**src/rtl/instr_receive_pkg.sv**
```systemverilog
// Shared definitions for the instruction transmitter/receiver pair.
package instr_receive_pkg;

    localparam int unsigned DEF_IWIDTH = 32;
    localparam int unsigned DEF_DEPTH  = 7;

    typedef enum logic [2:0] {
        IDLE  = 3'd0,
        LOAD  = 3'd1,
        FLUSH = 3'd2,
        DONE  = 3'd3,
        ERR   = 3'd4
    } state_t;

endpackage

```
**src/rtl/instr_ram.sv**
```systemverilog
// Local instruction RAM: one write port, one registered read port.
// Reads return zero unless the caller allows them and the address is in range.
module instr_ram
    import instr_receive_pkg::*;
#(
    parameter int unsigned IWIDTH = DEF_IWIDTH,
    parameter int unsigned AWIDTH = 3,
    parameter int unsigned DEPTH  = DEF_DEPTH
) (
    input  logic              t_clk,
    input  logic              t_rst,
    input  logic              we,
    input  logic [AWIDTH-1:0] waddr,
    input  logic [IWIDTH-1:0] wdata,
    input  logic              re,
    input  logic [AWIDTH-1:0] raddr,
    input  logic              allow,
    output logic [IWIDTH-1:0] rdata
);

    localparam logic [AWIDTH:0] DEP = (AWIDTH+1)'(DEPTH);

    logic [IWIDTH-1:0] mem [DEPTH];

    // Storage is never reset so a program survives a receiver reset.
    always_ff @(posedge t_clk) begin
        if (we && ({1'b0, waddr} < DEP)) begin
            mem[waddr] <= wdata;
        end
    end

    // Registered read; output holds its value when no read is requested.
    always_ff @(posedge t_clk or negedge t_rst) begin
        if (!t_rst) begin
            rdata <= '0;
        end else if (re) begin
            rdata <= (allow && ({1'b0, raddr} < DEP)) ? mem[raddr] : '0;
        end
    end

endmodule

```
**src/rtl/instr_receive.sv**
```systemverilog
// Instruction receiver: pulls a program from the transmitter into local RAM,
// then serves registered word reads to the fetch stage.
module instr_receive
    import instr_receive_pkg::*;
#(
    parameter int unsigned IWIDTH  = DEF_IWIDTH,
    parameter int unsigned DEPTH   = DEF_DEPTH,
    parameter int unsigned AWIDTH  = 3,
    parameter int unsigned TIMEOUT = 16
) (
    input  logic              t_clk,
    input  logic              t_rst,
    input  logic              i_start,
    output logic              t_o_syn,
    input  logic [IWIDTH-1:0] t_i_instr,
    input  logic              t_i_ack,
    input  logic              t_i_last,
    output logic              o_busy,
    output logic              o_done,
    output logic              o_err,
    output logic [AWIDTH:0]   o_count,
    input  logic              i_ren,
    input  logic [AWIDTH-1:0] i_raddr,
    output logic [IWIDTH-1:0] o_rdata,
    output logic              o_rvalid
);

    localparam int unsigned     TW   = $clog2(TIMEOUT + 1);
    localparam logic [AWIDTH:0] FULL = (AWIDTH+1)'(DEPTH);
    localparam logic [TW-1:0]   TLIM = TW'(TIMEOUT - 1);

    state_t          state, state_n;
    logic [AWIDTH:0] count, count_n;
    logic [TW-1:0]   tcnt, tcnt_n;
    logic            we;
    logic            allow;

    // State, word counter and ack-timeout counter registers.
    always_ff @(posedge t_clk or negedge t_rst) begin
        if (!t_rst) begin
            state <= IDLE;
            count <= '0;
            tcnt  <= '0;
        end else begin
            state <= state_n;
            count <= count_n;
            tcnt  <= tcnt_n;
        end
    end

    // Next-state, capture and error detection.
    always_comb begin
        state_n = state;
        count_n = count;
        tcnt_n  = tcnt;
        we      = 1'b0;
        case (state)
            IDLE, DONE, ERR: begin
                if (i_start) begin
                    state_n = LOAD;
                    count_n = '0;
                    tcnt_n  = '0;
                end
            end
            LOAD: begin
                if (t_i_ack) begin
                    tcnt_n = '0;
                    if (t_i_last) begin
                        if (count < FULL) begin
                            we      = 1'b1;
                            count_n = count + 1'b1;
                        end
                        state_n = FLUSH;
                    end else if (count == FULL) begin
                        state_n = ERR;
                    end else begin
                        we      = 1'b1;
                        count_n = count + 1'b1;
                    end
                end else if (tcnt == TLIM) begin
                    state_n = ERR;
                end else begin
                    tcnt_n = tcnt + 1'b1;
                end
            end
            FLUSH:   state_n = DONE;
            default: state_n = IDLE;
        endcase
    end

    assign t_o_syn = (state == LOAD);
    assign o_busy  = (state == LOAD) || (state == FLUSH);
    assign o_done  = (state == DONE);
    assign o_err   = (state == ERR);
    assign o_count = count;
    assign allow   = (state == DONE) && ({1'b0, i_raddr} < count);

    // Read-valid tracks the read enable one cycle later.
    always_ff @(posedge t_clk or negedge t_rst) begin
        if (!t_rst) begin
            o_rvalid <= 1'b0;
        end else begin
            o_rvalid <= i_ren;
        end
    end

    instr_ram #(
        .IWIDTH (IWIDTH),
        .AWIDTH (AWIDTH),
        .DEPTH  (DEPTH)
    ) u_ram (
        .t_clk (t_clk),
        .t_rst (t_rst),
        .we    (we),
        .waddr (count[AWIDTH-1:0]),
        .wdata (t_i_instr),
        .re    (i_ren),
        .raddr (i_raddr),
        .allow (allow),
        .rdata (o_rdata)
    );

endmodule

```
**config.mk**
```make
export PLATFORM = asap7
export DESIGN_NAME = instr_receive
export DESIGN_NICKNAME = d
export VERILOG_FILES = /design/src/rtl/instr_receive_pkg.sv /design/src/rtl/instr_ram.sv /design/src/rtl/instr_receive.sv
export SDC_FILE = /design/constraint.sdc
export NUM_CORES = 1
export LEC_CHECK = 0
export BUFFER_PORTS_ARGS = -buffer_cell BUFx2_ASAP7_75t_R
export CAP_MARGIN = 40
export CORE_ASPECT_RATIO = 0.5
export CORE_MARGIN = 1
export CORE_UTILIZATION = 31
export CORNER = TC
export CTS_CLUSTER_SIZE = 24
export DETAILED_ROUTE_END_ITERATION = 6
export GPL_ROUTABILITY_DRIVEN = 0
export SYNTH_ARGS = -nofsm -noshare
export SYNTH_HDL_FRONTEND = slang
export SYNTH_SLANG_ARGS = --single-unit
```
**constraint.sdc**
```tcl
# times in ps, capacitances in fF
create_clock -name t_clk -period 280 [get_ports t_clk]
set_input_delay 56 -clock t_clk [delete_from_list [all_inputs] [get_ports t_clk]]
set_output_delay 56 -clock t_clk [all_outputs]
set_load 3 [all_outputs]
```
**asap7_excerpts/config.mk**
```make
# Excerpt of asap7/config.mk
# A value set with ?= is a default, which the design's own settings replace.
export DONT_USE_CELLS          = *x1p*_ASAP7* *xp*_ASAP7*
export DONT_USE_CELLS          += SDF* ICG*
export PLACE_DENSITY ?= 0.60
export MIN_ROUTING_LAYER       ?= M2
export MIN_CLK_ROUTING_LAYER   ?= M4
export MAX_ROUTING_LAYER       ?= M7
```
**asap7_excerpts/tech.lef**
```lef
# Excerpt of asap7/lef/asap7_tech_1x_201209.lef
LAYER M1
  TYPE ROUTING ;
  DIRECTION VERTICAL ;
  PITCH 0.036 ;
  WIDTH 0.018 ;
END M1
LAYER M2
  TYPE ROUTING ;
  DIRECTION HORIZONTAL ;
  WIDTH 0.018 ;
  PITCH 0.045 0.036 ;
END M2
LAYER M3
  TYPE ROUTING ;
  DIRECTION VERTICAL ;
  PITCH 0.036 ;
  WIDTH 0.018 ;
END M3
LAYER M4
  TYPE ROUTING ;
  DIRECTION HORIZONTAL ;
  PITCH 0.048 ;
  WIDTH 0.024 ;
END M4
LAYER M5
  TYPE ROUTING ;
  DIRECTION VERTICAL ;
  PITCH 0.048 ;
  WIDTH 0.024 ;
END M5
LAYER M6
  TYPE ROUTING ;
  DIRECTION HORIZONTAL ;
  PITCH 0.064 ;
  WIDTH 0.032 ;
END M6
LAYER M7
  TYPE ROUTING ;
  DIRECTION VERTICAL ;
  PITCH 0.064 ;
  WIDTH 0.032 ;
  TYPE ROUTING ;
  DIRECTION VERTICAL ;
END M7
# Excerpt of asap7/lef/asap7sc7p5t_28_R_1x_220121a.lef
SITE asap7sc7p5t
  CLASS CORE ;
  SIZE 0.054 BY 0.270 ;
END asap7sc7p5t
```
**asap7_excerpts/setRC.tcl**
```tcl
# Excerpt of asap7/setRC.tcl
# Resistance in kohm and capacitance in fF, per um of wire. Final timing uses extracted values instead.
set_layer_rc -layer M2 -resistance 4.62311E-02 -capacitance 1.84542E-01
set_layer_rc -layer M3 -resistance 3.63251E-02 -capacitance 1.53955E-01
set_layer_rc -layer M4 -resistance 2.03083E-02 -capacitance 1.89434E-01
set_layer_rc -layer M5 -resistance 1.93005E-02 -capacitance 1.71593E-01
set_layer_rc -layer M6 -resistance 1.18619E-02 -capacitance 1.76146E-01
set_layer_rc -layer M7 -resistance 1.25311E-02 -capacitance 1.47030E-01
set_wire_rc -signal -resistance 3.23151E-02 -capacitance 1.73323E-01
set_wire_rc -clock -resistance 5.13971E-02 -capacitance 1.44549E-01
```
**asap7_excerpts/cells.lib**
```liberty
/* Parts of the Liberty data used for synthesis and timing (excerpt, values as in the source). It
   holds, for a selection of cell families, the type with the most instances after synthesis of the
   first run. It also covers part of the worst setup path after synthesis of the first run. Some of
   that path's arcs have their delay table, with only the index points near the path's slews and
   loads. Of an arc's conditions, only those that set its delay on the path are kept. Further tables
   are examples, with their first few index points only. Units and nominal conditions, the same in
   each file, are given once. Other cells, attributes and tables are omitted. */
/* asap7/lib/NLDM/asap7sc7p5t_AO_RVT_TT_nldm_211120.lib.gz */
library (asap7sc7p5t_AO_RVT_TT_nldm_211120) {
  delay_model : table_lookup;
  capacitive_load_unit (1,ff);
  leakage_power_unit : "1pW";
  time_unit : "1ps";
  voltage_unit : "1V";
  input_threshold_pct_fall : 50;
  input_threshold_pct_rise : 50;
  nom_temperature : 25;
  nom_voltage : 0.7;
  output_threshold_pct_fall : 50;
  output_threshold_pct_rise : 50;
  slew_lower_threshold_pct_fall : 10;
  slew_lower_threshold_pct_rise : 10;
  slew_upper_threshold_pct_fall : 90;
  slew_upper_threshold_pct_rise : 90;
  operating_conditions (PVT_0P7V_25C) {
    process : 1;
    temperature : 25;
    voltage : 0.7;
  }
  cell (AO21x1_ASAP7_75t_R) {
    area : 0.08748;
    leakage_power () {
      value : 121.333;
    }
    pin (Y) {
      direction : output;
      function : "(A1 * A2) + (B)";
    }
    pin (A1) {
      direction : input;
      capacitance : 0.556025;
      rise_capacitance : 0.556025;
      fall_capacitance : 0.547479;
    }
    pin (A2) {
      direction : input;
      capacitance : 0.57002;
      rise_capacitance : 0.57002;
      fall_capacitance : 0.56961;
    }
    pin (B) {
      direction : input;
      capacitance : 0.570737;
      rise_capacitance : 0.56451;
      fall_capacitance : 0.570737;
    }
  }
}
/* asap7/lib/NLDM/asap7sc7p5t_INVBUF_RVT_TT_nldm_220122.lib.gz */
library (asap7sc7p5t_INVBUF_RVT_TT_nldm_211120) {
  lu_table_template (delay_template_7x7_x1) {
    variable_1 : input_net_transition;
    variable_2 : total_output_net_capacitance;
  }
  cell (BUFx6f_ASAP7_75t_R) {
    area : 0.1458;
    pin (Y) {
      direction : output;
      function : "A";
      timing () {
        related_pin : "A";
        timing_sense : positive_unate;
        timing_type : combinational;
        cell_fall (delay_template_7x7_x1) {
          index_1 ("10, 20");
          index_2 ("11.52, 23.04");
          values ( \
            "23.7036, 30.4251", \
            "27.2467, 33.9522" \
          );
        }
      }
    }
    pin (A) {
      direction : input;
      capacitance : 1.20287;
      rise_capacitance : 1.20169;
      fall_capacitance : 1.20287;
    }
  }
  cell (INVx1_ASAP7_75t_R) {
    area : 0.04374;
    pin (Y) {
      direction : output;
      function : "!A";
      timing () {
        related_pin : "A";
        timing_sense : negative_unate;
        timing_type : combinational;
        cell_fall (delay_template_7x7_x1) {
          index_1 ("40, 80");
          index_2 ("2.88, 5.76");
          values ( \
            "24.5832, 35.049", \
            "33.1966, 47.1425" \
          );
        }
      }
    }
    pin (A) {
      direction : input;
      capacitance : 0.619928;
      rise_capacitance : 0.619928;
      fall_capacitance : 0.619647;
    }
  }
}
/* asap7/lib/NLDM/asap7sc7p5t_OA_RVT_TT_nldm_211120.lib.gz */
library (asap7sc7p5t_OA_RVT_TT_nldm_211120) {
  lu_table_template (delay_template_7x7_x1) {
    variable_1 : input_net_transition;
    variable_2 : total_output_net_capacitance;
  }
  cell (OA21x2_ASAP7_75t_R) {
    area : 0.10206;
    leakage_power () {
      value : 177.822;
    }
    pin (Y) {
      direction : output;
      function : "(A1 * B) + (A2 * B)";
      timing () {
        related_pin : "B";
        timing_sense : positive_unate;
        timing_type : combinational;
        when : "(A1 * !A2)";
        cell_rise (delay_template_7x7_x1) {
          index_1 ("10, 20");
          index_2 ("1.44, 2.88, 5.76");
          values ( \
            "22.9436, 26.6196, 33.0126", \
            "25.2324, 28.9025, 35.2839" \
          );
        }
      }
    }
    pin (A1) {
      direction : input;
      capacitance : 0.554684;
      rise_capacitance : 0.547145;
      fall_capacitance : 0.554684;
    }
    pin (A2) {
      direction : input;
      capacitance : 0.584891;
      rise_capacitance : 0.583924;
      fall_capacitance : 0.584891;
    }
    pin (B) {
      direction : input;
      capacitance : 0.572654;
      rise_capacitance : 0.572654;
      fall_capacitance : 0.565111;
    }
  }
}
/* asap7/lib/NLDM/asap7sc7p5t_SEQ_RVT_TT_nldm_220123.lib */
library (asap7sc7p5t_SEQ_RVT_TT_nldm_220123) {
  lu_table_template (delay_template_7x7) {
    variable_1 : input_net_transition;
    variable_2 : total_output_net_capacitance;
  }
  power_lut_template (passive_power_template_7x1) {
    variable_1 : input_transition_time;
  }
  cell (DFFASRHQNx1_ASAP7_75t_R) {
    area : 0.37908;
    pin (QN) {
      direction : output;
      function : "IQN";
      timing () {
        related_pin : "CLK";
        timing_sense : non_unate;
        timing_type : rising_edge;
        cell_rise (delay_template_7x7) {
          index_1 ("5, 10");
          index_2 ("2.88, 5.76");
          values ( \
            "65.0016, 79.1087", \
            "66.7304, 80.8384" \
          );
        }
      }
    }
    pin (CLK) {
      direction : input;
      capacitance : 0.462899;
      rise_capacitance : 0.462899;
      fall_capacitance : 0.461096;
    }
    pin (D) {
      direction : input;
      capacitance : 0.561679;
      rise_capacitance : 0.561679;
      fall_capacitance : 0.558755;
    }
    pin (RESETN) {
      direction : input;
      capacitance : 0.73979;
      rise_capacitance : 0.73979;
      fall_capacitance : 0.737324;
    }
    pin (SETN) {
      direction : input;
      capacitance : 1.07945;
      rise_capacitance : 1.07724;
      fall_capacitance : 1.07945;
    }
    ff (IQN,IQNN) {
      clear : "!SETN";
      clocked_on : "CLK";
      next_state : "!D";
      preset : "!RESETN";
    }
  }
  cell (DFFHQNx1_ASAP7_75t_R) {
    area : 0.2916;
    leakage_power () {
      value : 229.737;
    }
    pin (QN) {
      direction : output;
      function : "IQN";
    }
    pin (CLK) {
      direction : input;
      capacitance : 0.474736;
      rise_capacitance : 0.474467;
      fall_capacitance : 0.474736;
      internal_power () {
        when : "(!D * !QN)";
        fall_power (passive_power_template_7x1) {
          index_1 ("5, 10, 20");
          values ( \
            "0.573837, 0.570405, 0.564506" \
          );
        }
      }
    }
    pin (D) {
      direction : input;
      capacitance : 0.558822;
      rise_capacitance : 0.558822;
      fall_capacitance : 0.555706;
    }
    ff (IQN,IQNN) {
      clocked_on : "CLK";
      next_state : "!D";
    }
  }
}
/* asap7/lib/NLDM/asap7sc7p5t_SIMPLE_RVT_TT_nldm_211120.lib.gz */
library (asap7sc7p5t_SIMPLE_RVT_TT_nldm_211120) {
  lu_table_template (delay_template_7x7_x1) {
    variable_1 : input_net_transition;
    variable_2 : total_output_net_capacitance;
  }
  cell (NAND2x1_ASAP7_75t_R) {
    area : 0.08748;
    leakage_power () {
      value : 91.2355;
    }
    pin (Y) {
      direction : output;
      function : "(!A) + (!B)";
      timing () {
        related_pin : "B";
        timing_sense : negative_unate;
        timing_type : combinational;
        cell_rise (delay_template_7x7_x1) {
          index_1 ("10, 20");
          index_2 ("0.72, 1.44");
          values ( \
            "10.162, 13.1686", \
            "13.3084, 16.7799" \
          );
        }
      }
    }
    pin (A) {
      direction : input;
      capacitance : 0.990183;
      rise_capacitance : 0.990183;
      fall_capacitance : 0.953971;
    }
    pin (B) {
      direction : input;
      capacitance : 0.990331;
      rise_capacitance : 0.988843;
      fall_capacitance : 0.990331;
    }
  }
  cell (NOR2x1_ASAP7_75t_R) {
    area : 0.08748;
    leakage_power () {
      value : 82.0628;
    }
    pin (Y) {
      direction : output;
      function : "(!A * !B)";
    }
    pin (A) {
      direction : input;
      capacitance : 1.00136;
      rise_capacitance : 0.963743;
      fall_capacitance : 1.00136;
    }
    pin (B) {
      direction : input;
      capacitance : 1.01718;
      rise_capacitance : 1.01718;
      fall_capacitance : 1.01471;
    }
  }
  cell (OR5x1_ASAP7_75t_R) {
    area : 0.11664;
    pin (Y) {
      direction : output;
      function : "(A) + (B) + (C) + (D) + (E)";
      timing () {
        related_pin : "E";
        timing_sense : positive_unate;
        timing_type : combinational;
        cell_fall (delay_template_7x7_x1) {
          index_1 ("5, 10, 20");
          index_2 ("0.72, 1.44, 2.88");
          values ( \
            "45.4282, 49.9858, 57.2298", \
            "46.5301, 51.051, 58.3369", \
            "48.4148, 52.9409, 60.2208" \
          );
        }
      }
    }
    pin (A) {
      direction : input;
      capacitance : 0.516661;
      rise_capacitance : 0.516661;
      fall_capacitance : 0.515297;
    }
    pin (B) {
      direction : input;
      capacitance : 0.469667;
      rise_capacitance : 0.458156;
      fall_capacitance : 0.469667;
    }
    pin (C) {
      direction : input;
      capacitance : 0.468006;
      rise_capacitance : 0.456165;
      fall_capacitance : 0.468006;
    }
    pin (D) {
      direction : input;
      capacitance : 0.468636;
      rise_capacitance : 0.457041;
      fall_capacitance : 0.468636;
    }
    pin (E) {
      direction : input;
      capacitance : 0.505944;
      rise_capacitance : 0.493509;
      fall_capacitance : 0.505944;
    }
  }
}
```
; ---- Yosys cells after proc, flatten, opt, wreduce, memory -nomap -nowiden
; Memories as Yosys holds them, arrays and structs flattened.
; Cells that the tools add are included.
[word_totals]
elab_cells = 59
register_bits = 45
n_memories = 1
mem_bits_rw = 224
in_bits = 41
[mem_list]
columns = name, words, word_bits, rd, rd_ports_with_merged_regs, wr, line_no
row1 = u_ram.mem, 7, 32, 1, 0, 1, instr_ram.sv:23  ; logic [IWIDTH-1:0] mem [DEPTH];
[classes]
eq_ne = 13
n_mux = 24
addsub = 2
n_reduce_logical = 10
n_lt_le_gt_ge = 4
[op_table]
columns = operator, count
row1 = 32-bit two-way mux, 1
row2 = 4-bit two-way mux, 5
row3 = 3-bit two-way mux, 5
row4 = 5-bit two-way mux, 3
row5 = 5-bit one-hot mux with 2 select lines, 1
row6 = 3-bit one-hot mux with 3 select lines, 1
row7 = 4-bit one-hot mux with 2 select lines, 1
row8 = 1-bit two-way mux, 7
row9 = "3-bit by 2-bit == test with 1-bit output, second input constant", 2
row10 = "3-bit < comparator, second input constant", 2
row11 = "3-bit != test, second input constant", 2
row12 = 3-bit AND reduction, 2
row13 = "5-bit by 1-bit adder with 5-bit output, second input constant", 1
row14 = "5-bit by 4-bit == test with 1-bit output, second input constant", 1
row15 = 5-bit AND reduction, 1
row16 = "4-bit by 1-bit adder with 4-bit output, second input constant", 1
row17 = "4-bit by 3-bit == test with 1-bit output, second input constant", 1
row18 = 3-bit by 4-bit < comparator with 1-bit output, 1
row19 = "4-bit by 3-bit < comparator with 1-bit output, second input constant", 1
row20 = "4-bit by 2-bit != test with 1-bit output, second input constant", 1
row21 = "3-bit by 1-bit == test with 1-bit output, second input constant", 1
row22 = "3-bit == test, second input constant", 1
row23 = 1-bit logical AND, 3
row24 = 3-bit zero test, 1
row25 = 7 further kinds, 7

; ---- Longest topological paths before layout
; Gate-level depths: netlist of the first run.
[depth]
ltp_word = 8
depth_mapped = 8
depth_no_buf = 5

; ---- By module
; From an unflattened synthesis of the first run, not the netlist that was laid out.
[unflattened]
cells_unflattened = 1293
hier_area_um2 = 175.179
[by_module_without_submodules]
columns = mod, area_each_um2, instances, cells_per_inst, seq_area_each_um2
row1 = instr_ram, 162.538, 1, 1201, 77.449
row2 = instr_receive, 12.641, 1, 92, 4.928

; ---- Least setup slack after synthesis of the first run
; No wires, ideal clock.
[synth_path]
path_kind = register to register
from = reg count[3], in the netlist o_count[3]
to = mem u_ram.mem[4][10] (netlist name)
setup_time_ps = 17.5
arrival_time_ps = 263.7
required_ps = 262.5
period_less_slack_ps = 281.2
stages_incl_launch_ff = 8
setup_slack_ps = -1.2
n_path_buf = 2
cell_sequence = DFFASRHQNx1 INVx1 AND2x2 OR5x1 BUFx6f BUFx12f NAND2x1 OA21x2
[synth_via]
elab_chain_cells = 8
elab_cells_between_ends = 10
cone_classes = 1 x order compare / 1 x eq/ne / 7 x mux / 1 x reduce/logical
[synth_rtl]
columns = item, line_no
row1 = "start, declared", instr_receive.sv:33  ; logic [AWIDTH:0] count, count_n;
row2 = "start signal, assigned", instr_receive.sv:46  ; count <= count_n;
row3 = 4-bit by 3-bit < comparator with 1-bit output or 4-bit by 3-bit == test with 1-bit output (tied branches), "instr_receive.sv:69, instr_receive.sv:74"
row4 = 1-bit two-way mux (on tied branches), "instr_receive.sv:69, instr_receive.sv:74"
row5 = 1-bit two-way mux (*), instr_receive.sv:68  ; if (t_i_last) begin
row6 = 1-bit two-way mux (*), instr_receive.sv:66  ; if (t_i_ack) begin
row7 = 1-bit two-way mux (*), instr_receive.sv:57  ; case (state)
row8 = 1-bit logical AND (*), instr_ram.sv:27  ; if (we && ({1'b0, waddr} < DEP)) begin
row9 = 1-bit two-way mux (*), instr_ram.sv:27
row10 = 1-bit two-way mux (not written as such) (*), instr_ram.sv:28  ; mem[waddr] <= wdata;
row11 = "end, declared", instr_ram.sv:23
; Mark *: on every way between the ends. The rest lies on a longest branch, timed or not.

; ---- Final worst setup path of the first run
[layout_path]
from = reg state[1]
to = mem u_ram.mem[1][15] (netlist name)
[layout_via]
elab_chain_cells = 5
[layout_rtl]
columns = item, line_no
row1 = "start, declared", instr_receive.sv:32  ; state_t state, state_n;
row2 = "start signal, assigned", instr_receive.sv:45  ; state <= state_n;
row3 = 3-bit by 1-bit == test with 1-bit output, instr_receive.sv:57
row4 = 1-bit two-way mux, instr_receive.sv:57
row5 = 1-bit logical AND, instr_ram.sv:27
row6 = 1-bit two-way mux, instr_ram.sv:27
row7 = 1-bit two-way mux (not written as such), instr_ram.sv:28
; No other way between the ends.

; ---- Use of the excerpt's cells after synthesis of the first run
[synth_cell_usage]
columns = cell_type, count, total_area_um2
row1 = AO21x1, 228, 19.945
row2 = DFFHQNx1, 224, 65.318
row3 = OA21x2, 169, 17.248
row4 = NOR2x1, 135, 11.810
row5 = NAND2x1, 106, 9.273
row6 = INVx1, 46, 2.012
row7 = DFFASRHQNx1, 45, 17.059
row8 = BUFx6f, 12, 1.750
row9 = OR5x1, 3, 0.350
row10 = other types (24), 300, 32.645
row11 = all cells, 1268, 177.409

; ---- Cell delays on the worst setup path before layout of the first run
; No wires, ideal clock.
[synth_launch]
path_kind = register to register
launch_clk_at_ps = 0.0
[synth_arcs]
columns = cell_type, pins, edge_in_out, input_slew_ps, load_cap_fF, arc_delay_ps, t_out_ps
row1 = DFFASRHQNx1, CLK -> QN, rise -> rise, 0.0, 3.51, 66.3, 66.3
row2 = INVx1, A -> Y, rise -> fall, 44.5, 4.42, 31.4, 97.7
row3 = AND2x2, A -> Y, fall -> fall, 37.9, 2.07, 32.8, 130.5
row4 = OR5x1, E -> Y, fall -> fall, 12.7, 1.20, 50.1, 180.6
row5 = BUFx6f, A -> Y, fall -> fall, 19.9, 12.87, 28.0, 208.6
row6 = BUFx12f, A -> Y, fall -> fall, 19.4, 9.90, 23.1, 231.6
row7 = NAND2x1, B -> Y, fall -> rise, 11.3, 0.57, 9.9, 241.6
row8 = OA21x2, B -> Y, rise -> rise, 16.0, 0.56, 22.1, 263.7
[synth_capture]
arrival_time_ps = 263.7
required_ps = 262.5
setup_slack_ps = -1.2

==> report_table.html, run 1 <==
<table>
<tr><th>Metric</th><th>Value</th></tr>
<tr><th colspan="2">Power</th></tr>
<tr><td>Switching pwr</td><td>1.47 mW</td></tr>
<tr><td>Comb power frac</td><td>0.382</td></tr>
<tr><td>Sequential fraction of design power</td><td>0.444</td></tr>
<tr><td>Clock power frac</td><td>0.174</td></tr>
<tr><td>Switching power as a share of total power</td><td>0.296</td></tr>
<tr><td>Power Dens Cells</td><td>22700 nW/um2</td></tr>
<tr><td>Peak VDD IR</td><td>0.00747 V</td></tr>
<tr><td>Internal power</td><td>3.50 mW</td></tr>
<tr><td>Static power due to leakage</td><td>225 nW</td></tr>
<tr><td>Total power of the final layout</td><td>4.97 mW</td></tr>
<tr><th colspan="2">Timing</th></tr>
<tr><td>FMAX</td><td>3140 MHz</td></tr>
<tr><td>Number of endpoints failing setup at the final stage</td><td>260</td></tr>
<tr><td>Worst clock skew</td><td>7.23 ps</td></tr>
<tr><td>Final TNS setup</td><td>-5301 ps</td></tr>
<tr><td>Relative slew margins</td><td>0.657</td></tr>
<tr><td>Setup repair after global routing missed its margin</td><td>true</td></tr>
<tr><td>Final critical-path required period</td><td>318 ps</td></tr>
<tr><td>Final cycle utilization of the critical path</td><td>1.14</td></tr>
<tr><td>Worst setup slack after layout</td><td>-38.3 ps</td></tr>
<tr><td>Transition time of the tightest slew-check pin</td><td>110 ps</td></tr>
<tr><td>Hold violation total from the final report</td><td>0</td></tr>
<tr><td>Final Max Slew Viols</td><td>0</td></tr>
<tr><th colspan="2">CTS</th></tr>
<tr><td>CTS Buf Count</td><td>16</td></tr>
<tr><td>TritonCTS clock tree</td><td>done</td></tr>
<tr><td>Clk sinks</td><td>269</td></tr>
<tr><td>Clock slew at the register clock pins of the worst setup and hold paths</td><td>18 ps</td></tr>
<tr><td>Clock latency on the worst-skew pair</td><td>85 ps</td></tr>
<tr><td>Bufs on Longest Clock Path</td><td>3</td></tr>
<tr><td>Htree depth</td><td>1</td></tr>
<tr><td>CTS Root Cell</td><td>BUFx8_ASAP7_75t_R</td></tr>
<tr><th colspan="2">Place</th></tr>
<tr><td>Dpl cells</td><td>1539</td></tr>
<tr><td>Post-DP HPWL</td><td>2.38 mm</td></tr>
<tr><td>Count of port buffers added during placement</td><td>81</td></tr>
<tr><th colspan="2">Critical path</th></tr>
<tr><td>Buffering stage count on the worst path with inverters included</td><td>4</td></tr>
<tr><td>Maximum fanout along the worst path</td><td>14</td></tr>
<tr><td>Delay of the slowest cell on the worst path</td><td>61 ps</td></tr>
<tr><td>Slowest stage cell on the critical path</td><td>DFFASRHQNx1_ASAP7_75t_R</td></tr>
<tr><td>Cell type group with the largest total delay on the critical path</td><td>simple AND/OR/NAND/NOR gates</td></tr>
<tr><td>Kind of launch point of the worst setup path</td><td>flop</td></tr>
<tr><td>Required arrival time at the worst endpoint</td><td>356 ps</td></tr>
<tr><td>Cell depth of the worst flop-to-flop path</td><td>9</td></tr>
<tr><td>Kind of critical path</td><td>reg -&gt; reg</td></tr>
<tr><td>Worst Setup End Kind</td><td>flop</td></tr>
<tr><td>Ordered list of cells on the worst path</td><td>BUFx3 &gt; BUFx4f &gt; AND2x4 &gt; AND3x4 &gt; AND4x2 &gt; BUFx6f &gt; BUFx12f &gt; NOR2x2 &gt; AO21x1</td></tr>
<tr><td>Capture instance of the worst register-to-register path</td><td>u_ram.mem[1][15]</td></tr>
<tr><td>Arrival time worst endpoint</td><td>395 ps</td></tr>
<tr><td>Register-to-register path setup slack</td><td>-38 ps</td></tr>
<tr><td>Critical register-to-register path startpoint</td><td>state[1]</td></tr>
<tr><th colspan="2">Floorplan</th></tr>
<tr><td>Core box area</td><td>566 um2</td></tr>
<tr><td>Overall die height</td><td>18.9 um</td></tr>
<tr><td>Die ar.</td><td>678 um2</td></tr>
<tr><td>Number of ports placed on the die boundary</td><td>82</td></tr>
<tr><td>Horizontal die dimension</td><td>35.8 um</td></tr>
<tr><td>Initial Utilization</td><td>0.314</td></tr>
<tr><td>Placement row count</td><td>62</td></tr>
<tr><th colspan="2">Logic synthesis</th></tr>
<tr><td>Post-synthesis instance area</td><td>177 um2</td></tr>
<tr><td>Dominant register cell in the synthesized netlist</td><td>DFFHQNx1_ASAP7_75t_R</td></tr>
<tr><td>Area fraction in and, or, nand and nor cells after synthesis</td><td>0.185</td></tr>
<tr><td>Number of warnings reported in the yosys synthesis log</td><td>1</td></tr>
<tr><td>Post-Syn Instances</td><td>1268</td></tr>
<tr><td>Number of synthesized register bits</td><td>269</td></tr>
<tr><td>Adder and majority cell fraction of the synthesized area</td><td>0</td></tr>
<tr><td>Main combinational cell family by area after synthesis</td><td>compound AO/OA/AOI/OAI gates</td></tr>
<tr><td>Number of different library cells in the post-synthesis netlist</td><td>33</td></tr>
<tr><td>Proportion of synthesized chip area in sequential cells</td><td>0.464</td></tr>
<tr><td>Share of the synthesized area in compound gates (AO/OA/AOI/OAI)</td><td>0.272</td></tr>
<tr><td>Xor and xnor area share after synthesis</td><td>0.000904</td></tr>
<tr><td>Share of synthesized registers carrying an async set or reset</td><td>0.167</td></tr>
<tr><td>Mean instance size in the synthesized netlist</td><td>0.140 um2</td></tr>
<tr><th colspan="2">Finish</th></tr>
<tr><td>Non-Filler Instances</td><td>1649</td></tr>
<tr><td>Number of nets at the end of the flow</td><td>1524</td></tr>
<tr><td>Fillers</td><td>2593</td></tr>
<tr><td>Antenna Cells</td><td>0</td></tr>
<tr><td>Share of post-route cells with drive strength above 1</td><td>0.445</td></tr>
<tr><td>Area grow syn2layout</td><td>23.2%</td></tr>
<tr><th colspan="2">Global route</th></tr>
<tr><td>Remaining Overflow, GRT</td><td>0</td></tr>
<tr><td>First-pass GRT wire length</td><td>6.10 mm</td></tr>
<tr><td>Maximum number of pins on one net before global-route repair</td><td>58</td></tr>
<tr><td>Number of global-route vias before repair</td><td>10787</td></tr>
<tr><td>Total global routing track utilization</td><td>0.0705</td></tr>
<tr><th colspan="2">Route</th></tr>
<tr><td>Antenna-violating nets left</td><td>0</td></tr>
<tr><td>Routed length on M4</td><td>334 um</td></tr>
<tr><td>Mean routed wirelength per cell</td><td>2.68 um</td></tr>
<tr><td>Drt initial violations</td><td>348</td></tr>
<tr><td>Drt drc</td><td>0</td></tr>
<tr><td>Routed M2 length</td><td>1.81 mm</td></tr>
<tr><td>Number of iterations in the first detailed-routing pass</td><td>4</td></tr>
<tr><td>WL final</td><td>4.42 mm</td></tr>
<tr><td>Number of vias per cell after detailed routing</td><td>7.56</td></tr>
<tr><td>Total via count in the routed design</td><td>12472</td></tr>
<tr><td>Amount of wire on M3 after detailed routing</td><td>2.15 mm</td></tr>
<tr><th colspan="2">Outcome</th></tr>
<tr><td>Result of the run</td><td>finished with violations</td></tr>
<tr><td>Violations in the final reports</td><td>negative setup slack</td></tr>
<tr><th colspan="2">Min path</th></tr>
<tr><td>Worst Hold Launch</td><td>t_i_instr[20]</td></tr>
<tr><td>Hold-critical path endpoint</td><td>u_ram.mem[1][20]</td></tr>
<tr><td>Path type of the worst min-delay path</td><td>in -&gt; reg</td></tr>
<tr><td>Instance count along the most critical hold path</td><td>2</td></tr>
<tr><th colspan="2">Flow run</th></tr>
<tr><td>Max-capacitance violation count</td><td>0</td></tr>
</table>
## synth_stat cells, types with 2 or more instances
cell | n | area [um2]
AO21x1_ASAP7_75t_R | 228 | 19.9
DFFHQNx1_ASAP7_75t_R | 224 | 65.3
OA21x2_ASAP7_75t_R | 169 | 17.2
NOR2x1_ASAP7_75t_R | 135 | 11.8
NAND2x1_ASAP7_75t_R | 106 | 9.27
AND2x2_ASAP7_75t_R | 102 | 8.92
BUFx2_ASAP7_75t_R | 52 | 3.79
INVx1_ASAP7_75t_R | 46 | 2.01
DFFASRHQNx1_ASAP7_75t_R | 45 | 17.1
OAI22x1_ASAP7_75t_R | 34 | 4.96
AO221x1_ASAP7_75t_R | 32 | 4.67
BUFx3_ASAP7_75t_R | 19 | 1.66
BUFx12f_ASAP7_75t_R | 15 | 3.94
BUFx6f_ASAP7_75t_R | 12 | 1.75
OR3x1_ASAP7_75t_R | 8 | 0.700
AND3x1_ASAP7_75t_R | 7 | 0.612
AND4x1_ASAP7_75t_R | 4 | 0.408
OAI21x1_ASAP7_75t_R | 4 | 0.467
AOI21x1_ASAP7_75t_R | 3 | 0.350
BUFx4f_ASAP7_75t_R | 3 | 0.350
OR5x1_ASAP7_75t_R | 3 | 0.350
AND5x1_ASAP7_75t_R | 2 | 0.233
AO32x1_ASAP7_75t_R | 2 | 0.233
OA211x2_ASAP7_75t_R | 2 | 0.233
OR2x2_ASAP7_75t_R | 2 | 0.175
OR4x1_ASAP7_75t_R | 2 | 0.204
## worst reg2reg max path: cells and delay by family, from the launching register on
family | cells | stage delay [ps]
and+or+nand+nor | 4 | 135
AOI/OAI and AO/OA | 1 | 23
buffers and inverters | 4 | 91
DFF | 1 | 61
## timing repair
item	4_1_cts	5_1_grt
gates cloned	12	25
pin swaps	7	10
hold buffers	13	7
setup buffers	18	11
hold endpoints to repair	40	21
endpoints found under the setup margin	199	266
gates resized for setup	101	161
## placed cells by master, fill, tap and decap left out, types with 26 or more instances in the layout
cell type,n
AO21x1_ASAP7_75t_R,228
NOR2x1_ASAP7_75t_R,109
AO221x1_ASAP7_75t_R,32
AND2x2_ASAP7_75t_R,100
NAND2x1_ASAP7_75t_R,44
OA21x2_ASAP7_75t_R,169
DFFHQNx1_ASAP7_75t_R,224
INVx1_ASAP7_75t_R,41
NOR2x2_ASAP7_75t_R,26
BUFx6f_ASAP7_75t_R,51
BUFx2_ASAP7_75t_R,97
OAI22x1_ASAP7_75t_R,34
DFFASRHQNx1_ASAP7_75t_R,45
TIEHIx1_ASAP7_75t_R,45
BUFx12f_ASAP7_75t_R,44
BUFx3_ASAP7_75t_R,45
NAND2x2_ASAP7_75t_R,62
## layout make-up
class                           count  area, um2  area share
Clock inverter                      5      0.714     0.00327
Multi-Input combinational cell    848       87.0       0.398
Timing Repair Buffer              255       33.8       0.155
Tap cell                          156       4.55      0.0208
Inverter                           48       2.26      0.0103
Clock buffer                       23       5.89      0.0269
Tie cell                           45       1.97     0.00900
Sequential cell                   269       82.4       0.377
## stage by stage
step	cell area [um2]	worst slack (ps)	hold WS, ps	utilization
after detailed placement	189	-11.6	57.0	0.335
after floorplan	179	1.41	34.8	-
final	219	-38.3	2.42	0.386
after CTS	205	-35.4	0.187	0.362
after global placement	189	-10.7	57.0	0.335
after global routing	219	-45.3	0.0905	0.386
## registers in the layout (all words and copies together) (netlist names)
register,count
state,3
tcnt,5
u_ram.rdata,32
o_rvalid,1
o_count,4
u_ram.mem,224
## worst max-delay path by stage
stage              from          endpoint  slack (ps)  cells after the start
2_1_floorplan  state[1]  u_ram.mem[4][10]           1                      8
3_3_place_gp    t_i_ack   u_ram.mem[4][9]         -11                      7
3_5_place_dp    t_i_ack  u_ram.mem[4][15]         -12                      7
4_1_cts        state[1]           t_o_syn         -35                      5
5_1_grt        state[1]  u_ram.mem[1][17]         -45                      9
6_report       state[1]  u_ram.mem[1][15]         -38                      9
## power groups by stage
stage | Clock, mW | Combinational, mW | Sequential [mW]
4_1_cts | 0.871 | 1.77 | 2.17
3_3_place_gp | 0 | 1.57 | 2.19
3_5_place_dp | 0 | 1.58 | 2.19
5_1_grt | 0.903 | 1.98 | 2.23
2_1_floorplan | 0 | 1.43 | 2.16
6_report | 0.866 | 1.90 | 2.20
## per-layer routing
layer  vias to the layer above  track usage  share of wire
M7                           -            0              0
M6                           0            0              0
M5                           0       0.0128          0.026
M4                         119       0.0134          0.076
M3                         628        0.142           0.49
M2                        7055        0.174           0.41
M1                        4670            -              -
## kinds of logic (layout without fill, tap and decap cells)
family	Yosys count	after routing
XOR/XNOR	1	1
flip-flops	269	269
other	1	45
AO/OA/AOI/OAI	475	475
AND/OR/NAND/NOR	372	372
buffers and inverters	150	331
No activity file was read; power rests on OpenSTA's default activity.
==> inputs of run 2 (changes only) <==
Settings changed: CORE_UTILIZATION 31 to 55, CTS_CLUSTER_DIAMETER set to 40, PLACE_DENSITY set to 0.78.
==> report_table.html, run 2 (synthesis gave the netlist of run 1 again) <==
<table>
<tr><th>Metric</th><th>Value</th></tr>
<tr><th colspan="2">Outcome</th></tr>
<tr><td>Result of the run</td><td>finished with violations</td></tr>
<tr><td>Violations in the final reports</td><td>negative hold slack, negative setup slack</td></tr>
<tr><th colspan="2">Route</th></tr>
<tr><td>Number of iterations in the first detailed-routing pass</td><td>4</td></tr>
<tr><td>Antenna-violating nets left</td><td>0</td></tr>
<tr><td>Mean routed wirelength per cell</td><td>2.72 um</td></tr>
<tr><td>Drt drc</td><td>0</td></tr>
<tr><td>Number of vias per cell after detailed routing</td><td>7.93</td></tr>
<tr><td>Drt initial violations</td><td>383</td></tr>
<tr><td>WL final</td><td>4.32 mm</td></tr>
<tr><td>Amount of wire on M3 after detailed routing</td><td>2.06 mm</td></tr>
<tr><td>Routed length on M4</td><td>650 um</td></tr>
<tr><td>Routed M2 length</td><td>1.48 mm</td></tr>
<tr><td>Total via count in the routed design</td><td>12618</td></tr>
<tr><th colspan="2">CTS</th></tr>
<tr><td>TritonCTS clock tree</td><td>done</td></tr>
<tr><td>Clock slew at the register clock pins of the worst setup and hold paths</td><td>20 ps</td></tr>
<tr><td>Htree depth</td><td>1</td></tr>
<tr><td>Bufs on Longest Clock Path</td><td>3</td></tr>
<tr><td>CTS Buf Count</td><td>15</td></tr>
<tr><td>Clock latency on the worst-skew pair</td><td>86 ps</td></tr>
<tr><td>CTS Root Cell</td><td>BUFx8_ASAP7_75t_R</td></tr>
<tr><td>Clk sinks</td><td>269</td></tr>
<tr><th colspan="2">Finish</th></tr>
<tr><td>Area grow syn2layout</td><td>21.7%</td></tr>
<tr><td>Most frequent standard cell in the layout excluding fill and tap cells</td><td>AO21x1_ASAP7_75t_R</td></tr>
<tr><td>Post-layout util</td><td>0.686</td></tr>
<tr><td>Number of nets at the end of the flow</td><td>1508</td></tr>
<tr><td>Register name with the most flops</td><td>u_ram.mem</td></tr>
<tr><td>Share of post-route cells with drive strength above 1</td><td>0.463</td></tr>
<tr><td>Largest registers ranked by flip-flop count</td><td>u_ram.mem x224, u_ram.rdata x32, tcnt x5</td></tr>
<tr><td>Antenna Cells</td><td>0</td></tr>
<tr><td>Number of flip-flops in the largest register</td><td>224</td></tr>
<tr><td>Final Cell Area</td><td>216 um2</td></tr>
<tr><td>Commonest cells after routing, fill and taps aside</td><td>AO21x1_ASAP7_75t_R, DFFHQNx1_ASAP7_75t_R, OA21x2_ASAP7_75t_R, AND2x2_ASAP7_75t_R, BUFx2_ASAP7_75t_R</td></tr>
<tr><th colspan="2">Critical path</th></tr>
<tr><td>Ordered list of cells on the worst path</td><td>BUFx3 &gt; OR3x1 &gt; OR5x2 &gt; BUFx6f &gt; BUFx12f &gt; BUFx6f &gt; OA21x2</td></tr>
<tr><td>Cell depth of the worst flop-to-flop path</td><td>7</td></tr>
<tr><td>Critical register-to-register path startpoint</td><td>state[0]</td></tr>
<tr><td>Kind of launch point of the worst setup path</td><td>flop</td></tr>
<tr><td>Required arrival time at the worst endpoint</td><td>357 ps</td></tr>
<tr><td>Arrival time worst endpoint</td><td>390 ps</td></tr>
<tr><td>Slowest stage cell on the critical path</td><td>OR5x2_ASAP7_75t_R</td></tr>
<tr><td>Register-to-register path setup slack</td><td>-33 ps</td></tr>
<tr><td>Beginning of the critical path</td><td>state[0]</td></tr>
<tr><td>Delay of the slowest cell on the worst path</td><td>69 ps</td></tr>
<tr><td>CP most frequent cell</td><td>BUFx6f_ASAP7_75t_R</td></tr>
<tr><td>Capture instance of the worst register-to-register path</td><td>u_ram.mem[6][25]</td></tr>
<tr><td>Maximum fanout along the worst path</td><td>7</td></tr>
<tr><td>Kind of critical path</td><td>reg -&gt; reg</td></tr>
<tr><td>Destination of the critical timing path</td><td>u_ram.mem[6][25]</td></tr>
<tr><td>Worst Setup End Kind</td><td>flop</td></tr>
<tr><th colspan="2">Global route</th></tr>
<tr><td>Maximum number of pins on one net before global-route repair</td><td>37</td></tr>
<tr><td>Number of global-route vias before repair</td><td>11255</td></tr>
<tr><td>Remaining Overflow, GRT</td><td>0</td></tr>
<tr><td>Total global routing track utilization</td><td>0.116</td></tr>
<tr><td>First-pass GRT wire length</td><td>6.01 mm</td></tr>
<tr><th colspan="2">Power</th></tr>
<tr><td>Total power of the final layout</td><td>4.94 mW</td></tr>
<tr><td>Sequential fraction of design power</td><td>0.454</td></tr>
<tr><td>Static power due to leakage</td><td>220 nW</td></tr>
<tr><td>Internal power</td><td>3.43 mW</td></tr>
<tr><td>Peak VDD IR</td><td>0.00743 V</td></tr>
<tr><td>Power Dens Cells</td><td>22900 nW/um2</td></tr>
<tr><td>Clock power frac</td><td>0.157</td></tr>
<tr><td>Switching pwr</td><td>1.52 mW</td></tr>
<tr><td>Switching power as a share of total power</td><td>0.307</td></tr>
<tr><td>Comb power frac</td><td>0.390</td></tr>
<tr><th colspan="2">Timing</th></tr>
<tr><td>Transition time of the tightest slew-check pin</td><td>174 ps</td></tr>
<tr><td>Setup repair after global routing missed its margin</td><td>true</td></tr>
<tr><td>Final Max Slew Viols</td><td>0</td></tr>
<tr><td>Worst Hold Margin</td><td>-0.822 ps</td></tr>
<tr><td>FMAX</td><td>3190 MHz</td></tr>
<tr><td>Final TNS setup</td><td>-2931 ps</td></tr>
<tr><td>Worst setup slack after layout</td><td>-33.2 ps</td></tr>
<tr><td>Hold violation total from the final report</td><td>9</td></tr>
<tr><td>Final critical-path required period</td><td>313 ps</td></tr>
<tr><td>Worst clock skew</td><td>8.20 ps</td></tr>
<tr><td>Relative slew margins</td><td>0.455</td></tr>
<tr><td>Number of endpoints failing setup at the final stage</td><td>225</td></tr>
<tr><td>Final cycle utilization of the critical path</td><td>1.12</td></tr>
<tr><th colspan="2">Floorplan</th></tr>
<tr><td>Core box area</td><td>315 um2</td></tr>
<tr><td>Overall die height</td><td>14.7 um</td></tr>
<tr><td>Die ar.</td><td>403 um2</td></tr>
<tr><td>Initial Utilization</td><td>0.564</td></tr>
<tr><td>Number of ports placed on the die boundary</td><td>82</td></tr>
<tr><td>Placement row count</td><td>46</td></tr>
<tr><td>Horizontal die dimension</td><td>27.4 um</td></tr>
<tr><th colspan="2">Min path</th></tr>
<tr><td>Path type of the worst min-delay path</td><td>in -&gt; reg</td></tr>
<tr><th colspan="2">Flow run</th></tr>
<tr><td>Max-capacitance violation count</td><td>0</td></tr>
<tr><th colspan="2">Place</th></tr>
<tr><td>Count of port buffers added during placement</td><td>81</td></tr>
<tr><td>Post-DP HPWL</td><td>2.23 mm</td></tr>
<tr><td>Dpl cell area</td><td>185 um2</td></tr>
</table>
==> run 2: repair_timing <==
| item | 4_1_cts | 5_1_grt |
|---|---|---|
| hold buffers | 3 | 7 |
| resized for setup | 133 | 200 |
| endpoints found under the hold margin | 24 | 19 |
| pin swaps | 16 | 16 |
| endpoints found under the setup margin | 245 | 254 |
| setup buffers | 20 | 18 |
| gates cloned | 24 | 23 |
==> run 2: layer usage <==
layer / up-vias / share of wire / GRT usage
M1: 4637 / - / -
M2: 6850 / 0.34 / 0.279
M3: 988 / 0.48 / 0.232
M4: 139 / 0.15 / 0.0319
M5: 4 / 0.030 / 0.0202
M6: 0 / 0.00046 / 0
M7: - / 0 / 0
==> run 2: worst min path at each step <==
stage,from,to,cells after the start
final,t_i_instr[21],u_ram.mem[0][21],2
after global routing,t_rst,u_ram.rdata[5],2
after CTS,t_i_instr[23],u_ram.mem[1][23],2
after detailed placement,u_ram.rdata[24],u_ram.rdata[24],1
after global placement,u_ram.rdata[31],u_ram.rdata[31],1
after floorplan,t_rst,o_count[0],0
==> run 2: through the flow <==
| step | std cells | worst slack, ps |
|---|---|---|
| 3_3_place_gp | 1477 | -17.5 |
| 2_1_floorplan | 1312 | 1.41 |
| 5_1_grt | 1592 | -39.7 |
| 6_report | 1592 | -33.2 |
| 3_5_place_dp | 1477 | -21.5 |
| 4_1_cts | 1550 | -27.7 |
==> run 2: power by group through the flow <==
stage	sequential (mW)	combinational [mW]	clock, mW
CTS	2.17	1.70	0.770
finish	2.24	1.93	0.775
global placement	2.19	1.53	0
global route	2.27	1.99	0.804
detailed placement	2.20	1.55	0
floorplan	2.16	1.43	0
==> run 2: final cells by class <==
class	instances	area [um2]
tie	45	1.97
tap	116	3.38
inverter	48	2.23
timing repair buffer	240	31.2
fill	1372	98.6
multi-input combinational	848	89.1
sequential	269	82.4
clock inverter	2	0.583
clock buffer	24	5.03
==> run 2: critical path, delay by kind of cell, from the launching register on <==
| family | cells | cell delay, ps |
|---|---|---|
| AO/OA/AOI/OAI | 1 | 23 |
| buffers and inverters | 4 | 103 |
| flip-flops | 1 | 64 |
| AND/OR/NAND/NOR | 2 | 107 |
